==> src/rtl/lane_xyz_gather_if.sv <==
`default_nettype none
// ============================================================================
// Module      : lane_xyz_gather_if
// Description : Bundle of the flattened per-lane x/y/z inputs, the one-hot
//               lane grant, and the packed {index,x,y,z} record output of
//               lane_xyz_gather. The out_parity member exists only when
//               LANE_XYZ_PARITY_EN is defined.
// Revision    : 1.0 - initial release
// ============================================================================
interface lane_xyz_gather_if #(
  parameter int NUM_LANES = 2,
  parameter int W         = 8
);
  localparam int IW = (NUM_LANES > 1) ? $clog2(NUM_LANES) : 1;

  logic [NUM_LANES-1:0]   lane_valid;
  logic [NUM_LANES*W-1:0] lane_x;
  logic [NUM_LANES*W-1:0] lane_y;
  logic [NUM_LANES*W-1:0] lane_z;
  logic [NUM_LANES-1:0]   lane_ready;
  logic                   out_valid;
  logic                   out_ready;
  logic [IW-1:0]          out_index;
  logic [W-1:0]           out_x;
  logic [W-1:0]           out_y;
  logic [W-1:0]           out_z;
  logic [15:0]            out_count;
`ifdef LANE_XYZ_PARITY_EN
  logic                   out_parity;
`endif

  // Gather block side: consumes lanes, produces the packed record
  modport slave (
    input  lane_valid, lane_x, lane_y, lane_z, out_ready,
    output lane_ready, out_valid, out_index, out_x, out_y, out_z, out_count
`ifdef LANE_XYZ_PARITY_EN
    , output out_parity
`endif
  );

  // Environment side: drives lanes and the consumer ready
  modport master (
    output lane_valid, lane_x, lane_y, lane_z, out_ready,
    input  lane_ready, out_valid, out_index, out_x, out_y, out_z, out_count
`ifdef LANE_XYZ_PARITY_EN
    , input out_parity
`endif
  );
endinterface
`default_nettype wire

==> src/rtl/lane_xyz_gather.sv <==
`default_nettype none
// ============================================================================
// Module      : lane_xyz_gather
// Description : Round-robin gather of NUM_LANES flattened x/y/z lanes into a
//               single time-multiplexed {index,x,y,z} record stream with one
//               registered valid/ready output stage and a saturating
//               accepted-record counter.
//               Optional macro LANE_XYZ_PARITY_EN adds a registered even
//               parity bit over {index,x,y,z}.
// Revision    : 1.0 - initial release
// ============================================================================
module lane_xyz_gather #(
  parameter int NUM_LANES = 2,
  parameter int W         = 8
) (
  input  logic             clk,
  input  logic             rst,
  lane_xyz_gather_if.slave bus
);
  localparam int             IW        = (NUM_LANES > 1) ? $clog2(NUM_LANES) : 1;
  localparam logic [IW:0]    LANES_EXT = (IW+1)'(NUM_LANES);
  localparam logic [IW-1:0]  LAST_LANE = IW'(NUM_LANES - 1);
  localparam logic [15:0]    COUNT_MAX = 16'hFFFF;

  // Output stage occupancy; out_valid is simply "stage is FULL"
  typedef enum logic [0:0] {
    ST_EMPTY = 1'b0,
    ST_FULL  = 1'b1
  } state_t;

  state_t         state_q, state_d;
  logic [IW-1:0]  rr_ptr_q, rr_ptr_d;
  logic [IW-1:0]  index_q, index_d;
  logic [W-1:0]   x_q, x_d;
  logic [W-1:0]   y_q, y_d;
  logic [W-1:0]   z_q, z_d;
  logic [15:0]    count_q, count_d;
`ifdef LANE_XYZ_PARITY_EN
  logic           parity_q, parity_d;
`endif

  logic                 out_valid;
  logic                 load_ok;
  logic                 handshake;
  logic                 grant_valid;
  logic [IW-1:0]        grant_idx;
  logic [NUM_LANES-1:0] grant_oh;
  logic [IW:0]          cand;
  logic [W-1:0]         sel_x, sel_y, sel_z;

  assign out_valid = (state_q == ST_FULL);
  assign load_ok   = !out_valid || bus.out_ready;
  assign handshake = out_valid && bus.out_ready;

  // Round-robin scan from rr_ptr; first valid lane wins, suppressed under reset or stall
  always_comb begin
    grant_valid = 1'b0;
    grant_idx   = '0;
    grant_oh    = '0;
    cand        = '0;
    for (int k = 0; k < NUM_LANES; k++) begin
      cand = {1'b0, rr_ptr_q} + (IW+1)'(k);
      if (cand >= LANES_EXT) begin
        cand = cand - LANES_EXT;
      end
      if (!grant_valid && bus.lane_valid[cand[IW-1:0]]) begin
        grant_valid = 1'b1;
        grant_idx   = cand[IW-1:0];
      end
    end
    if (rst || !load_ok) begin
      grant_valid = 1'b0;
      grant_idx   = '0;
    end
    if (grant_valid) begin
      grant_oh[grant_idx] = 1'b1;
    end
  end

  // Field mux for the granted lane
  always_comb begin
    sel_x = bus.lane_x[int'(grant_idx)*W +: W];
    sel_y = bus.lane_y[int'(grant_idx)*W +: W];
    sel_z = bus.lane_z[int'(grant_idx)*W +: W];
  end

  // Next state of output stage, pointer and counter
  always_comb begin
    state_d  = state_q;
    rr_ptr_d = rr_ptr_q;
    index_d  = index_q;
    x_d      = x_q;
    y_d      = y_q;
    z_d      = z_q;
    count_d  = count_q;
`ifdef LANE_XYZ_PARITY_EN
    parity_d = parity_q;
`endif
    if (grant_valid) begin
      // A load during a handshake replaces the drained record with no bubble
      state_d  = ST_FULL;
      index_d  = grant_idx;
      x_d      = sel_x;
      y_d      = sel_y;
      z_d      = sel_z;
      rr_ptr_d = (grant_idx == LAST_LANE) ? '0 : grant_idx + 1'b1;
`ifdef LANE_XYZ_PARITY_EN
      parity_d = ^{grant_idx, sel_x, sel_y, sel_z};
`endif
    end else if (handshake) begin
      state_d = ST_EMPTY;
    end
    if (handshake && (count_q != COUNT_MAX)) begin
      count_d = count_q + 16'd1;
    end
  end

  // State registers with synchronous reset; a pending record is dropped on reset
  always_ff @(posedge clk) begin
    if (rst) begin
      state_q  <= ST_EMPTY;
      rr_ptr_q <= '0;
      index_q  <= '0;
      x_q      <= '0;
      y_q      <= '0;
      z_q      <= '0;
      count_q  <= '0;
`ifdef LANE_XYZ_PARITY_EN
      parity_q <= 1'b0;
`endif
    end else begin
      state_q  <= state_d;
      rr_ptr_q <= rr_ptr_d;
      index_q  <= index_d;
      x_q      <= x_d;
      y_q      <= y_d;
      z_q      <= z_d;
      count_q  <= count_d;
`ifdef LANE_XYZ_PARITY_EN
      parity_q <= parity_d;
`endif
    end
  end

  assign bus.lane_ready = grant_oh;
  assign bus.out_valid  = out_valid;
  assign bus.out_index  = index_q;
  assign bus.out_x      = x_q;
  assign bus.out_y      = y_q;
  assign bus.out_z      = z_q;
  assign bus.out_count  = count_q;
`ifdef LANE_XYZ_PARITY_EN
  assign bus.out_parity = parity_q;
`endif

endmodule
`default_nettype wire
==> src/flat_wrapper.sv <==
// flat-port wrapper written by rule: the top's interface ports become plain ports
module lane_xyz_gather_flat 
#(
  parameter int NUM_LANES = 2,
  parameter int W         = 8
)
  (clk, rst, bus_lane_valid, bus_lane_x, bus_lane_y, bus_lane_z, bus_out_ready, bus_lane_ready, bus_out_valid, bus_out_index, bus_out_x, bus_out_y, bus_out_z, bus_out_count);
  lane_xyz_gather_if #(.NUM_LANES(NUM_LANES), .W(W)) bus_i ();
  input  logic clk;
  input  logic rst;
  input wire logic [$bits(bus_i.lane_valid)-1:0] bus_lane_valid;
  input wire logic [$bits(bus_i.lane_x)-1:0] bus_lane_x;
  input wire logic [$bits(bus_i.lane_y)-1:0] bus_lane_y;
  input wire logic [$bits(bus_i.lane_z)-1:0] bus_lane_z;
  input wire logic [$bits(bus_i.out_ready)-1:0] bus_out_ready;
  output wire logic [$bits(bus_i.lane_ready)-1:0] bus_lane_ready;
  output wire logic [$bits(bus_i.out_valid)-1:0] bus_out_valid;
  output wire logic [$bits(bus_i.out_index)-1:0] bus_out_index;
  output wire logic [$bits(bus_i.out_x)-1:0] bus_out_x;
  output wire logic [$bits(bus_i.out_y)-1:0] bus_out_y;
  output wire logic [$bits(bus_i.out_z)-1:0] bus_out_z;
  output wire logic [$bits(bus_i.out_count)-1:0] bus_out_count;
  assign bus_i.lane_valid = bus_lane_valid;
  assign bus_i.lane_x = bus_lane_x;
  assign bus_i.lane_y = bus_lane_y;
  assign bus_i.lane_z = bus_lane_z;
  assign bus_i.out_ready = bus_out_ready;
  assign bus_lane_ready = bus_i.lane_ready;
  assign bus_out_valid = bus_i.out_valid;
  assign bus_out_index = bus_i.out_index;
  assign bus_out_x = bus_i.out_x;
  assign bus_out_y = bus_i.out_y;
  assign bus_out_z = bus_i.out_z;
  assign bus_out_count = bus_i.out_count;
  lane_xyz_gather #(.NUM_LANES(NUM_LANES), .W(W)) u_core (.clk(clk), .rst(rst), .bus(bus_i));
endmodule
==> config.mk <==
export PLATFORM = asap7
export DESIGN_NAME = lane_xyz_gather_flat
export DESIGN_NICKNAME = d
export VERILOG_FILES = /design/src/rtl/lane_xyz_gather_if.sv /design/src/rtl/lane_xyz_gather.sv /design/src/flat_wrapper.sv
export SDC_FILE = /design/constraint.sdc
export NUM_CORES = 1
export LEC_CHECK = 0
export BUFFER_PORTS_ARGS = -buffer_cell BUFx2_ASAP7_75t_R
export CAP_MARGIN = 5
export CELL_PAD_IN_SITES_DETAIL_PLACEMENT = 0
export CELL_PAD_IN_SITES_GLOBAL_PLACEMENT = 1
export CORE_ASPECT_RATIO = 1.75
export CORE_MARGIN = 2
export CORE_UTILIZATION = 37
export CORNER = TC
export CTS_CLUSTER_DIAMETER = 15
export DETAILED_ROUTE_END_ITERATION = 10
export HOLD_SLACK_MARGIN = 10.0
export PLACE_DENSITY_LB_ADDON = 0.25
export SETUP_SLACK_MARGIN = 40.0
export SLEW_MARGIN = 0
export SYNTH_ARGS = -nofsm -noshare
export SYNTH_HDL_FRONTEND = slang
export SYNTH_SLANG_ARGS = --single-unit
==> constraint.sdc <==
# times in ps, capacitances in fF
create_clock -name clk -period 380 [get_ports clk]
set_clock_uncertainty 20 [all_clocks]
set_input_delay 57 -clock clk [delete_from_list [all_inputs] [get_ports clk]]
set_output_delay 57 -clock clk [all_outputs]
set_load 1 [all_outputs]
==> flow_summary.yaml, run 1 <==
clocking:
  cts_tree: "built"
  clkTransAtPathRegs_ps: 24
  cts_sinks: 43
  clk_path_buf_depth: 2
  clock_latency_ps: 56
  cts_buffers: 5
  clockRootBuffer: "BUFx4"
  htreeDepth: 2
die:
  start_util_pct: 38.1
  core_sq_um: 77.1
  dieArea_sq_um: 170
  rows: 43
  ios: 97
  die_w_um: 10.7
  die_h_um: 15.8
global_route:
  grt_first_pass_wirelength_mm: 1.10
  grt_use_m2_pct: 8.49
  first_global_vias: 2210
  grt_max_degree: 27
  grt.total_usage_pct: 5.21
  top_usage_layer: "M3"
  use_m3_pct: 10.2
  grt-ovfl-total: 0
  use_m4_pct: 3.92
synthesis:
  synth.most_common_cell: "INVx1"
  yosys.area.top_type: "DFFHQNx1"
  synth_common_cells: "INVx1, DFFHQNx1, AND2x2"
  synth_cell_types: 24
  synth_seq_cells: 43
  syn_avg_cell_area_sq_um: 0.131
  netlist_area_sq_um: 29.4
  yosys_most_used_dff: "DFFHQNx1"
  syn_nets: 278
  ys_top_cells_by_area: "DFFHQNx1, AO222x2, AND2x2, INVx1, BUFx2"
  yosysSeqAreaShare_pct: 42.7
  synth_cells: 225
  synth_top_area_share_pct: 42.7
  ys_warn_count: 1
  async_flop_share_pct: 0
power_and_ir_drop:
  p_leak_nw: 35.3
  peakVddDrop_uv: 2220
  p_per_area_nw_per_um2: 7030
  p_total_mw: 0.276
final_layout:
  antenna_cells: 0
  area_growth_pct: 33.4
  drive_above_1_share_pct: 54.5
  register_area_sq_um: 12.6
  finalNetCount: 372
  fill_cells: 453
  multi_input_area_sq_um: 13.5
  final_cell_count_no_fill: 405
routing:
  routedWlPerCell_um: 1.79
  wl_um: 726
  drc_errors: 0
  postRouteAntennaNets: 0
  vias: 2296
  drtIter0Drc: 35
  vias_per_cell: 5.67
  drt-pass1-iter-count: 4
worst_hold_path:
  hp-class: "primary input to register"
  min_from: "rst"
setup_path:
  cp_slowest_cell: "DFFHQNx2"
  path_buf_inv: 2
  path_delay_family: "simple AND/OR/NAND/NOR gates"
  reg2reg_from: "u_core.bus.out_count[1]$_SDFFE_PP0P_"
  crit_fanout: 26
  crit_required_ps: 303
  cpMostUsedCell: "NOR2x1"
  cp_cell_sequence: "NOR2x1 -> NOR2x1 -> AND3x1 -> BUFx6f -> BUFx2"
  path_class: "register to output pin"
  max_stage_delay_ps: 61
  worstSetupStartpointType: "register"
  endpoint_kind: "output pin"
  cp.arrival_ps: 247
  worstSetupStartpoint: "u_core.bus.out_valid$_SDFFE_PP0P_"
sta:
  slew_headroom_pct: 67.4
  period_share_pct: 85.2
  drv_slew: 0
  fin_setup_tns_ps: 0
  holdWs_ps: 15.1
  fmax_ghz: 3.09
  tightest_slew_ps: 104
  min_period_ps: 324
  grt_setup_unrepaired: "false"
  setup_viol: 0
  hold_viol: 0
placement:
  gp_congestion: 0.554
  hpwl_um: 594
  dp_cells: 396
  port_buffers: 96
run:
  cap_violations: 0
outcome:
  status: "completed"
cell usage in the layout (no fill, tap or decap), types with 2 or more instances in the layout:
master    count
DFFHQNx1     42
XNOR2x2       2
NAND2x1       6
AO222x2      24
OR3x1         7
NOR3x1        3
NOR2x1        6
OR5x1         2
INVx1        47
AO21x1        7
BUFx2        97
BUFx3         4
OR4x1         5
AOI211x1      2
OAI21x1       5
BUFx6f        2
BUFx4         5
OR2x2         6
OA21x2        2
AND2x2       27
AND3x1       11
report_power, final:
group          internal, mW  switching, mW  leakage, nW  total, mW
Clock                0.0397         0.0409         1.04     0.0806
Sequential            0.142        0.00214         9.60      0.144
Combinational        0.0304         0.0208         24.7     0.0512
what timing repair did:
action | CTS | global route
hold buffers | 1 | 0
resized for setup | 2 | 2
setup buffers | 1 | 0
hold endpoints to repair | 2 | 0
setup endpoints to repair | 1 | 1
sequential cells by signal, summed over array words and instances, names as in the netlist:
| name | count |
|---|---|
| u_core.bus.out_count | 16 |
| u_core.bus.out_x | 8 |
| u_core.bus.out_y | 8 |
| u_core.bus.out_z | 8 |
| u_core.bus.out_index | 1 |
| u_core.bus.out_valid | 1 |
| u_core.rr_ptr_q | 1 |
routing by layer:
metal / share of wire [%] / wire, um / vias to the layer above
M2: 31 / 226 / 1143
M7: 0 / 0 / -
M5: 9.6 / 70 / 0
M1: - / - / 949
M4: 13 / 98 / 64
M3: 45 / 330 / 140
M6: 0 / 0 / 0
logic make-up after synthesis:
logic type                share of synthesized area [%]
DFF                                                42.7
xor gates and xnor gates                           1.69
AOI/OAI and AO/OA                                  20.6
and+or+nand+nor                                    23.8
buffers and inverters                              11.3
final timing paths:
| kind | end | slack [ps] | cells past startpoint |
|---|---|---|---|
| max | bus_lane_ready[0] | 56 | 5 |
| min | u_core.bus.out_count[7]$_SDFFE_PP0P_ | 15 | 3 |
| min reg2reg | u_core.bus.out_count[7]$_SDFFE_PP0P_ | 41 | 1 |
| max reg2reg | u_core.bus.out_count[11]$_SDFFE_PP0P_ | 58 | 5 |
tightest hold or removal path, stage by stage:
cell and delay [ps]:
BUFx2 13, BUFx2 24, AOI211x1 12
cell type report:
type | count | share of cell area, %
multi-input cells | 119 | 34.5
flip-flops and latches | 43 | 32.0
repair buffers | 103 | 19.7
well taps | 86 | 6.40
inverters | 47 | 5.24
clock buffers | 7 | 2.12
stage by stage:
stage	cell area, sq um	utilization, %	setup slack [ps]
after detailed placement	38.1	49.5	56.2
after global routing	39.2	50.8	42.1
after floorplan	29.4	-	69.3
final	39.2	50.8	56.1
after CTS	39.2	50.8	45.2
after global placement	38.1	49.5	59.8
No activity file was read; power rests on OpenSTA's default activity.
==> inputs of run 2 (changes only) <==
--- a/config.mk
+++ b/config.mk
@@ -16,7 +16,8 @@
 export CTS_CLUSTER_DIAMETER = 15
 export DETAILED_ROUTE_END_ITERATION = 10
 export HOLD_SLACK_MARGIN = 10.0
-export PLACE_DENSITY_LB_ADDON = 0.25
+export PLACE_DENSITY = 0.78
+export RECOVER_POWER = 50
 export SETUP_SLACK_MARGIN = 40.0
 export SLEW_MARGIN = 0
 export SYNTH_ARGS = -nofsm -noshare
==> run 2 against run 1 <==
Compared with the run above: die area stayed put; worst hold slack worse by 1.1 ps; critical path type unchanged; non-clock buffer count is 1 higher; largest power group unchanged; sequential share of layout area hardly changed; critical path depth stayed put; register-to-register slack hardly changed; wire length is 0.83% higher.
==> flow_summary.yaml, run 2 (synthesis results as in run 1) <==
clocking:
  clkTransAtPathRegs_ps: 24
  htreeDepth: 2
  cts_buffers: 5
  clockRootBuffer: "BUFx4"
  cts_sinks: 43
  clock_latency_ps: 56
  cts_tree: "built"
  clk_path_buf_depth: 2
sta:
  period_share_pct: 86.7
  holdWs_ps: 14.1
  fin_setup_tns_ps: 0
  slew_headroom_pct: 66.6
  min_period_ps: 329
  tightest_slew_ps: 107
  drv_slew: 0
  setup_viol: 0
  grt_setup_unrepaired: "false"
  fmax_ghz: 3.04
  hold_viol: 0
die:
  die_w_um: 10.7
  die_h_um: 15.8
  ios: 97
  start_util_pct: 38.1
  core_sq_um: 77.1
  rows: 43
  dieArea_sq_um: 170
routing:
  drc_errors: 0
  routedWlPerCell_um: 1.80
  vias_per_cell: 5.68
  wl_um: 732
  postRouteAntennaNets: 0
  vias: 2308
  drtIter0Drc: 69
  drt-pass1-iter-count: 4
placement:
  port_buffers: 96
  dp_cells: 397
  hpwl_um: 594
  gp_congestion: 0.561
worst_hold_path:
  min_to: "u_core.bus.out_count[7]$_SDFFE_PP0P_"
  min_from: "rst"
  hp-class: "primary input to register"
  hold_depth: 3
setup_path:
  crit_required_ps: 303
  r2r-end: "u_core.bus.out_count[11]$_SDFFE_PP0P_"
  rr_worst_depth: 5
  cp_slowest_cell: "DFFHQNx2"
  cpMostUsedCell: "NOR2x1"
  worstSetupStartpointType: "register"
  max_stage_delay_ps: 61
  cp.arrival_ps: 252
  worstSetupStartpoint: "u_core.bus.out_valid$_SDFFE_PP0P_"
  path_class: "register to output pin"
  ff2ff_setup_slack_ps: 59
  crit_fanout: 26
  endpoint_kind: "output pin"
  reg2reg_from: "u_core.bus.out_count[1]$_SDFFE_PP0P_"
  cp_cell_sequence: "NOR2x1 -> NOR2x1 -> AND3x1 -> BUFx6f -> BUFx2"
power_and_ir_drop:
  peakVddDrop_uv: 2010
  p_total_mw: 0.276
  p_leak_nw: 35.2
  p_per_area_nw_per_um2: 7030
final_layout:
  finalNetCount: 373
  area_growth_pct: 33.3
  final_cell_count_no_fill: 406
  final_cell_mix: "BUFx2, INVx1, DFFHQNx1"
  largest_reg_flops: 16
  drive_above_1_share_pct: 54.7
  antenna_cells: 0
  layout_commonest_cell: "BUFx2"
global_route:
  grt.total_usage_pct: 5.22
  grt_first_pass_wirelength_mm: 1.12
  grt-ovfl-total: 0
  first_global_vias: 2208
  grt_max_degree: 27
outcome:
  status: "completed"
run:
  cap_violations: 0
==> run 2: per-stage QoR <==
step                utilization (%)  area (sq um)  setup slack (ps)
floorplan                         -          29.4              69.3
global placement               49.6          38.2              58.4
detailed placement             49.6          38.2              57.4
CTS                            50.9          39.3              43.4
global route                   50.8          39.2              40.0
finish                         50.8          39.2              50.6
==> run 2: power by group <==
group          internal [mW]  switching (mW)  total [mW]
registers              0.142         0.00217       0.144
logic                 0.0303          0.0209      0.0513
clock network         0.0397          0.0407      0.0804
==> run 2: critical path: cells and delay by family, from the launching register on <==
kind,cells,cell delay [ps]
buf+inv,2,55
simple gates,3,74
flops,1,61
==> run 2: worst max path at each step <==
stage / to / slack (ps) / cells past startpoint
global route: bus_lane_ready[0] / 40 / 5
global placement: u_core.bus.out_count[11]$_SDFFE_PP0P_ / 58 / 5
detailed placement: u_core.bus.out_count[11]$_SDFFE_PP0P_ / 57 / 5
floorplan: u_core.bus.out_count[11]$_SDFFE_PP0P_ / 69 / 7
CTS: bus_lane_ready[0] / 43 / 5
finish: bus_lane_ready[0] / 51 / 5
==> run 2: routing by layer <==
layer  track usage [%]  vias up  wire [um]
M1                   -      951          -
M2                9.27     1145        245
M3                10.0      160        323
M4                3.85       52        105
M5                2.67        0         58
M6                   0        0          0
M7                   0        -          0
==> run 2: timing repair <==
action | 4_1_cts | 5_1_grt
pin swaps | 0 | 0
hold buffers | 1 | 0
setup buffers | 1 | 0
resized for setup | 2 | 3
endpoints found under the setup margin | 2 | 1
endpoints found under the hold margin | 2 | 0
==> run 2: final cells by class <==
type | instances | area (sq um)
well taps | 86 | 2.51
clock buffers | 7 | 0.831
multi-input cells | 119 | 13.5
inverters | 47 | 2.06
repair buffers | 104 | 7.70
fillers | 409 | 37.9
flip-flops and latches | 43 | 12.6
==> inputs of run 3 (changes only) <==
--- a/config.mk
+++ b/config.mk
@@ -17,7 +17,6 @@
 export DETAILED_ROUTE_END_ITERATION = 10
 export HOLD_SLACK_MARGIN = 10.0
 export PLACE_DENSITY = 0.78
-export RECOVER_POWER = 50
 export SETUP_SLACK_MARGIN = 40.0
 export SLEW_MARGIN = 0
 export SYNTH_ARGS = -nofsm -noshare
==> run 3 against run 2 <==
Compared with the run above: register-to-register slack barely moved; utilization rose by 0.21 points; power rose by 0.19%; clock power barely moved; worst hold slack got worse by 1.6 ps; die area did not move; non-clock buffer count did not move; clock-buffer cell count did not move; global-route usage did not move; sequential power barely moved; largest power group unchanged; highest routed layer unchanged.
==> flow_summary.yaml, run 3 (synthesis results as in run 1) <==
clocking:
  clkTransAtPathRegs_ps: 24
  cts_tree: "built"
  htreeDepth: 2
  clock_latency_ps: 56
  cts_sinks: 43
  clockRootBuffer: "BUFx4"
  clk_path_buf_depth: 2
  cts_buffers: 5
setup_path:
  crit_required_ps: 303
  endpoint_kind: "output pin"
  worstSetupStartpointType: "register"
  cp.arrival_ps: 249
  crit_fanout: 26
  path_class: "register to output pin"
power_and_ir_drop:
  p_total_mw: 0.276
  peakVddDrop_uv: 2020
  p_per_area_nw_per_um2: 7020
  p_leak_nw: 35.5
routing:
  postRouteAntennaNets: 0
  routedWlPerCell_um: 1.80
  wl_um: 731
  m4_length_um: 107
  drt-m2-wl_um: 244
  wl_m3_um: 321
  drtIter0Drc: 67
  drt-pass1-iter-count: 4
  vias: 2302
  vias_per_cell: 5.67
  drc_errors: 0
  dr.max_layer_used: "M5"
final_layout:
  layout_commonest_cell: "BUFx2"
  final_cell_mix: "BUFx2, INVx1, DFFHQNx1"
  area_growth_pct: 33.9
  largest_reg_flops: 16
  finalNetCount: 373
  antenna_cells: 0
  drive_above_1_share_pct: 55.0
global_route:
  first_global_vias: 2208
  grt_first_pass_wirelength_mm: 1.12
  grt.total_usage_pct: 5.22
  grt_max_degree: 27
  grt-ovfl-total: 0
placement:
  port_buffers: 96
  hpwl_um: 594
  gp_congestion: 0.561
sta:
  tightest_slew_ps: 107
  fmax_ghz: 3.07
  drv_slew: 0
  setup_viol: 0
  hold_viol: 0
  grt_setup_unrepaired: "false"
  fin_setup_tns_ps: 0
  slew_headroom_pct: 66.5
  period_share_pct: 85.8
  min_period_ps: 326
outcome:
  status: "completed"
die:
  die_h_um: 15.8
  core_sq_um: 77.1
  die_w_um: 10.7
  start_util_pct: 38.1
  rows: 43
  dieArea_sq_um: 170
  ios: 97
worst_hold_path:
  hp-class: "primary input to register"
run:
  cap_violations: 0
-- run 3: changes by cell type in the layout (fill, tap and decap cells not counted) --
cell	delta
BUFx3	+2
BUFx6f	+1
NOR2x1	-1
NOR2x2	+1
BUFx2	-3
-- run 3: per-stage QoR --
step                cells  worst slack, ps  hold slack (ps)  util (%)  cell area, sq um
global route          406             44.7             10.4      51.0              39.4
global placement      397             58.4             41.1      49.6              38.2
floorplan             225             69.3             39.0         -              29.4
finish                406             53.9             12.5      51.0              39.4
detailed placement    397             57.4             42.8      49.6              38.2
CTS                   406             43.4             14.4      50.9              39.3
-- run 3: metal layers --
layer / vias up / GRT usage (%)
M5: 0 / 2.67
M4: 52 / 3.85
M2: 1142 / 9.27
M7: - / 0
M3: 157 / 10.0
M6: 0 / 0
M1: 951 / -
-- run 3: timing repair --
action,CTS,global route
hold endpoints to repair,2,0
setup buffers,1,0
endpoints found under the setup margin,2,1
hold buffers,1,0
gates resized for setup,2,3
-- run 3: power by group --
group | total (mW) | leakage [nW] | internal [mW] | switching [mW]
logic | 0.0517 | 24.8 | 0.0307 | 0.0210
registers | 0.144 | 9.60 | 0.142 | 0.00226
clock network | 0.0804 | 1.04 | 0.0397 | 0.0407
total | 0.276 | 35.5 | 0.212 | 0.0639
-- run 3: critical path, cell delays in order (launching register included) --
cell	delay, ps
DFFHQNx2	65
NOR2x2	19
NOR2x1	17
AND3x1	30
BUFx6f	28
BUFx2	27
-- run 3: path summary, 6_finish.rpt --
check	start	end	slack [ps]	cells past startpoint
hold reg to reg	u_core.bus.out_count[7]$_SDFFE_PP0P_	u_core.bus.out_count[7]$_SDFFE_PP0P_	42	1
setup reg to reg	u_core.bus.out_count[1]$_SDFFE_PP0P_	u_core.bus.out_count[11]$_SDFFE_PP0P_	59	5
hold / removal	bus_out_ready	u_core.bus.out_valid$_SDFFE_PP0P_	13	3
setup / recovery	u_core.bus.out_valid$_SDFFE_PP0P_	bus_lane_ready[0]	54	5
-- run 3: final cells by class --
class | instances | area [sq um]
timing repair buffer | 104 | 7.80
clock buffer | 7 | 0.831
multi-input combinational | 119 | 13.6
sequential | 43 | 12.6
tap | 86 | 2.51
inverter | 47 | 2.06
fill | 408 | 37.8
